## src/rtl/led_matrix_scanner.sv

```systemverilog
// Frame-buffered scanner for a 16x8 red/green LED matrix fed by a pixel word stream.
// Optional SCAN_GHOST_BLANK_EN enables a BLANK_CYC all-off window at the start of each row.
module led_matrix_scanner #(
    parameter int ROWS      = 16,
    parameter int COLS      = 8,
    parameter int SCAN_DIV  = 2000,
    parameter int BLANK_CYC = 64
) (
    input  logic            CLK,
    input  logic            RST,
    input  logic [9:0]      PIX_IN,
    input  logic            PIX_VALID,
    input  logic            FRAME_END,
    output logic [ROWS-1:0] ROW_SEL,
    output logic [COLS-1:0] COL_RED,
    output logic [COLS-1:0] COL_GRN,
    output logic [3:0]      ROW_IDX,
    output logic [7:0]      FRAME_CNT
);

    localparam logic [15:0] LAST_CNT = 16'(SCAN_DIV - 1);
    localparam logic [ROWS-1:0] ROW_ONE = {{(ROWS-1){1'b0}}, 1'b1};

    logic [ROWS-1:0][COLS-1:0] back_red_q, back_grn_q;
    logic [ROWS-1:0][COLS-1:0] front_red_q, front_grn_q;
    logic [ROWS-1:0][COLS-1:0] wr_red_d, wr_grn_d;

    logic [15:0]     row_cnt_q, row_cnt_d;
    logic [3:0]      row_idx_q, row_idx_d;
    logic [7:0]      frame_cnt_q;
    logic [ROWS-1:0] row_sel_q, row_sel_d;
    logic [COLS-1:0] col_red_q, col_red_d;
    logic [COLS-1:0] col_grn_q, col_grn_d;

    logic [3:0] pix_row;
    logic [2:0] pix_col;
    logic       row_wrap;
    logic       blank;
    logic       unused_rsvd;

    assign pix_row     = PIX_IN[6:3];
    assign pix_col     = PIX_IN[2:0];
    assign unused_rsvd = PIX_IN[7];

    // The swap takes wr_*_d, so a pixel arriving with FRAME_END lands in the new front.
    always_comb begin
        wr_red_d = back_red_q;
        wr_grn_d = back_grn_q;
        if (PIX_VALID) begin
            wr_red_d[pix_row][pix_col] = back_red_q[pix_row][pix_col] | PIX_IN[9];
            wr_grn_d[pix_row][pix_col] = back_grn_q[pix_row][pix_col] | PIX_IN[8];
        end
    end

    assign row_wrap  = (row_cnt_q == LAST_CNT);
    assign row_cnt_d = row_wrap ? 16'd0 : row_cnt_q + 16'd1;
    assign row_idx_d = row_wrap ? row_idx_q + 4'd1 : row_idx_q;

`ifdef SCAN_GHOST_BLANK_EN
    assign blank = (row_cnt_q < 16'(BLANK_CYC));
`else
    logic unused_blank;
    assign blank        = 1'b0;
    assign unused_blank = (BLANK_CYC != 0);
`endif

    always_comb begin
        row_sel_d = '0;
        col_red_d = '0;
        col_grn_d = '0;
        if (!blank) begin
            row_sel_d = ROW_ONE << row_idx_q;
            col_red_d = front_red_q[row_idx_q];
            col_grn_d = front_grn_q[row_idx_q];
        end
    end

    always_ff @(posedge CLK or posedge RST) begin
        if (RST) begin
            back_red_q  <= '0;
            back_grn_q  <= '0;
            front_red_q <= '0;
            front_grn_q <= '0;
            row_cnt_q   <= '0;
            row_idx_q   <= '0;
            frame_cnt_q <= '0;
            row_sel_q   <= '0;
            col_red_q   <= '0;
            col_grn_q   <= '0;
        end else begin
            if (FRAME_END) begin
                front_red_q <= wr_red_d;
                front_grn_q <= wr_grn_d;
                back_red_q  <= '0;
                back_grn_q  <= '0;
                frame_cnt_q <= frame_cnt_q + 8'd1;
            end else begin
                back_red_q  <= wr_red_d;
                back_grn_q  <= wr_grn_d;
            end
            row_cnt_q <= row_cnt_d;
            row_idx_q <= row_idx_d;
            row_sel_q <= row_sel_d;
            col_red_q <= col_red_d;
            col_grn_q <= col_grn_d;
        end
    end

    assign ROW_SEL   = row_sel_q;
    assign COL_RED   = col_red_q;
    assign COL_GRN   = col_grn_q;
    assign ROW_IDX   = row_idx_q;
    assign FRAME_CNT = frame_cnt_q;

endmodule

```

## config.mk

```make
export PLATFORM = ihp-sg13g2
export DESIGN_NAME = led_matrix_scanner
export DESIGN_NICKNAME = d
export VERILOG_FILES = /design/src/rtl/led_matrix_scanner.sv
export SDC_FILE = /design/constraint.sdc
export NUM_CORES = 2
export LEC_CHECK = 0
export BUFFER_PORTS_ARGS = -buffer_cell sg13g2_buf_2
export CAP_MARGIN = 20
export CELL_PAD_IN_SITES_DETAIL_PLACEMENT = 0
export CELL_PAD_IN_SITES_GLOBAL_PLACEMENT = 2
export CORE_ASPECT_RATIO = 0.75
export CORE_UTILIZATION = 23
export CTS_BUF_LIST = sg13g2_buf_4 sg13g2_buf_8 sg13g2_buf_16
export DETAILED_ROUTE_END_ITERATION = 12
export GPL_ROUTABILITY_DRIVEN = 1
export PLACE_DENSITY = 0.51
export RECOVER_POWER = 50
export SETUP_SLACK_MARGIN = 0.5
export SLEW_MARGIN = 10
export SYNTH_ARGS = -nofsm -noshare
export SYNTH_HDL_FRONTEND = slang
export SYNTH_SLANG_ARGS = --single-unit
```

## constraint.sdc

```tcl
create_clock -name CLK -period 13 [get_ports CLK]
set_input_delay 2.6 -clock CLK [delete_from_list [all_inputs] [get_ports CLK]]
set_output_delay 2.6 -clock CLK [all_outputs]
set_load 0.02 [all_outputs]
```

==> summary.txt <==
Status
  – Outcome: finished with violations
  – Failing checks: max-fanout violations

STA
  – Crit share post-route: 48.0%
  – Final Max Slew Viols: 0
  – Post-route minimum period: 6.23 ns
  – Final WS setup: 6.77 ns
  – Setup TNS: 0 ns
  – Final setup fails: 0
  – Final hold vios: 0
  – RSZ-0062 raised after global routing: false
  – F_max: 0.160 GHz
  – Max-fanout violation count: 1
  – Relative slew margins: 54.4%
  – Worst-margin pin slew: 1.14 ns
  – Clock Skew: 0.0235 ns

Clock tree
  – Reg clk slew, reported paths: 0.02 ns
  – Max H-tree Level: 4
  – Clk Latency, worst-skew pair: 0.37 ns
  – Total CTS buffers: 89
  – CTS tree: done
  – Clk root buf: buf_16
  – # resized after CTS: 0
  – Setup bufs post-CTS: 0
  – # hold bufs at CTS: 0
  – CTS Sinks: 572
  – Maximum clock insertion buffer count: 3

Global route
  – Total global routing track utilization: 6.89%
  – Vias in the first global route: 23,700
  – Largest net degree at the start of global routing: 17
  – GRT overflow: 0
  – Global-route wire length before repair: 205,000 um
  – Initial antenna violation count: 2

Final layout
  – Layout area overhead: 8.61%
  – Antenna fix cells: 0
  – Fillers: 15,600
  – Multi-input gate area: 22,500 um2
  – NumNets Final: 3,065
  – Fin cells: 3,058
  – Sequential standard cell area: 28,000 um2
  – Share of cells above drive strength 1: 6.08%

Power and ir drop
  – Leakage: 11.1 uW
  – Maximum VDD drop: 921 uV
  – Pwr dens: 73.6 nW/um2

Route
  – Routed via count: 22,000
  – Final ANT Viol Nets: 0
  – WL final: 145,000 um
  – DRT iter0 DRCs: 1,158
  – DRC Markers: 0
  – WL/cell: 47.3 um
  – DR pass1 iterations: 5
  – Vias per Instance: 7.20

Synthesis
  – Count leader, synth: dfrbpq_1
  – XOR/XNOR share of the synthesized area: 0.704%
  – Top cells by area, synth: dfrbpq_1 52%, mux4_1 8.6%, o21ai_1 8.0%
  – Netlist cell types: 35
  – Post-synthesis mux area share: 13.8%
  – Synthesized area: 53,600 um2
  – Sequential share of the synthesized area: 52.3%
  – Synth warnings: 1
  – Simple-gate share of the synthesized area: 17.0%
  – Mean Syn Cell Area: 19.2 um2
  – Area share of the leading cell type in the synthesized netlist: 52.3%
  – Post-synth top cells: 572 x dfrbpq_1, 474 x o21ai_1, 439 x nor2_1, 219 x nand2_1, 155 x mux2_1
  – Main combinational cell family by area after synthesis: simple AND/OR/NAND/NOR gates
  – Cells after Synth: 2,790
  – Most used flip-flop cell after synthesis: dfrbpq_1
  – Syn Nets: 2,804
  – Synthesis-stage register bit count: 572
  – Synth area leader: dfrbpq_1
  – Compound-Gate Fraction of Synth Area: 10.5%

Setup path
  – Worst-path cell chain: buf_2 -> buf_1 -> buf_1 -> buf_1 -> mux4_1 -> or2_1 -> a22oi_1 -> nand4_1 -> buf_1 -> nor4_2 -> o21ai_1
  – Startpoint Class: input port
  – CP startpoint: PIX_IN[3]
  – CP dominant cell by count: buf_1
  – Worst setup EP type: flip-flop
  – Slowest-stage cell, CP: nand4_1
  – Worst R2R End: front_grn_q[83]$_DFFE_PP0P_
  – CP required: 13.23 ns
  – CP Class: input port to flip-flop
  – WP buf/inv: 5
  – CP Max Fanout: 8
  – Reg-to-reg critical path startpoint: back_grn_q[64]$_DFF_PP0_
  – Arr. time, crit path: 6.47 ns
  – CP top delay family: buffers and inverters
  – Reg2reg setup slack: 10.02 ns
  – Crit-path max cell delay: 1.04 ns
  – R2R depth: 8

Min path
  – Hold EP: row_cnt_q[2]$_DFF_PP0_
  – Hold Crit Depth: 1
  – Min-Delay Path Class: flip-flop to flip-flop
  – Hold path start: row_cnt_q[2]$_DFF_PP0_

Placed design
  – Port bufs: 56
  – Final Wtd Congestion: 0.455
  – Dpl ws: 6.24 ns
  – Post-detail-place hpwl: 111,000 um
  – Placed cells: 2,960

Floorplan
  – Width of the die: 592 um
  – Initial Util: 23.2%
  – Die area: 268,000 um2
  – Die Y: 453 um
  – Well tap count: 0
  – Total core area: 232,000 um2
  – FP Rows: 110
  – Ports: 58

Flow run
  – Max Cap Violations: 0
==> final cells by class <==
class | instances | area share (%)
repair buffers | 427 | 5.36
multi-input cells | 1935 | 38.7
clock buffers | 97 | 7.56
flip-flops and latches | 572 | 48.1
clock inverters | 1 | 0.0187
inverters | 26 | 0.256
==> layout by cell type (no fill, tap or decap) <==
master,count
a21oi_1,84
a21oi_2,1
a221oi_1,31
a22oi_1,8
and2_1,100
and3_1,7
and4_1,1
buf_1,416
buf_16,97
buf_2,11
dfrbpq_1,572
inv_1,24
inv_2,1
inv_4,2
mux2_1,155
mux4_1,121
nand2_1,219
nand2b_1,28
nand3_1,24
nand3b_1,5
nand4_1,17
nor2_1,439
nor2_2,5
nor2b_1,36
nor2b_2,11
nor3_1,48
nor3_2,3
nor4_1,31
nor4_2,55
o21ai_1,474
or2_1,6
xnor2_1,14
xor2_1,12
==> cells by family after synthesis <==
logic type,count (synthesis)
buffers and inverters,283
DFF,572
and+or+nand+nor,1035
AOI/OAI and AO/OA,598
muxes,276
xor gates and xnor gates,26
==> worst max path at each step <==
stage | to | slack [ns] | cells after the start
6_report | front_grn_q[83]$_DFFE_PP0P_ | 6.77 | 11
5_1_grt | front_grn_q[83]$_DFFE_PP0P_ | 6.49 | 11
4_1_cts | front_grn_q[83]$_DFFE_PP0P_ | 6.73 | 11
3_5_place_dp | front_grn_q[83]$_DFFE_PP0P_ | 6.24 | 11
3_3_place_gp | front_grn_q[83]$_DFFE_PP0P_ | 6.23 | 11
2_1_floorplan | COL_GRN[0]$_DFF_PP0_ | 0.59 | 1
==> where the power goes <==
part	switching (uW)	internal (uW)
Combinational	129	57.7
Sequential	11.0	2410
Clock	579	1080
==> routing by layer <==
| metal | vias up | global-route usage, % | wire [um] |
|---|---|---|---|
| Metal1 | 10900 | - | - |
| Metal2 | 10700 | 14.2 | 65200 |
| Metal3 | 361 | 13.3 | 76700 |
| Metal4 | 10 | 0.0821 | 2610 |
| Metal5 | - | 0 | 51 |
==> flip-flops by register name (all words and copies together), names as in the netlist <==
name,flops
ROW_IDX,4
ROW_SEL,16
FRAME_CNT,8
row_cnt_q,16
back_red_q,128
front_red_q,128
front_grn_q,128
COL_GRN,8
back_grn_q,128
COL_RED,8
==> stage by stage <==
stage / hold slack (ns) / area, um2 / utilization (%) / power (uW)
6_report: 0.277 / 58200 / 25.1 / 4280
3_5_place_dp: 0.272 / 53900 / 23.3 / 2640
2_1_floorplan: 0.259 / 53600 / - / 2640
4_1_cts: 0.279 / 58300 / 25.2 / 4300
3_3_place_gp: 0.269 / 53900 / 23.3 / 2630
5_1_grt: 0.291 / 58200 / 25.1 / 4380
Note: power is estimated with default switching activity, not from simulation.
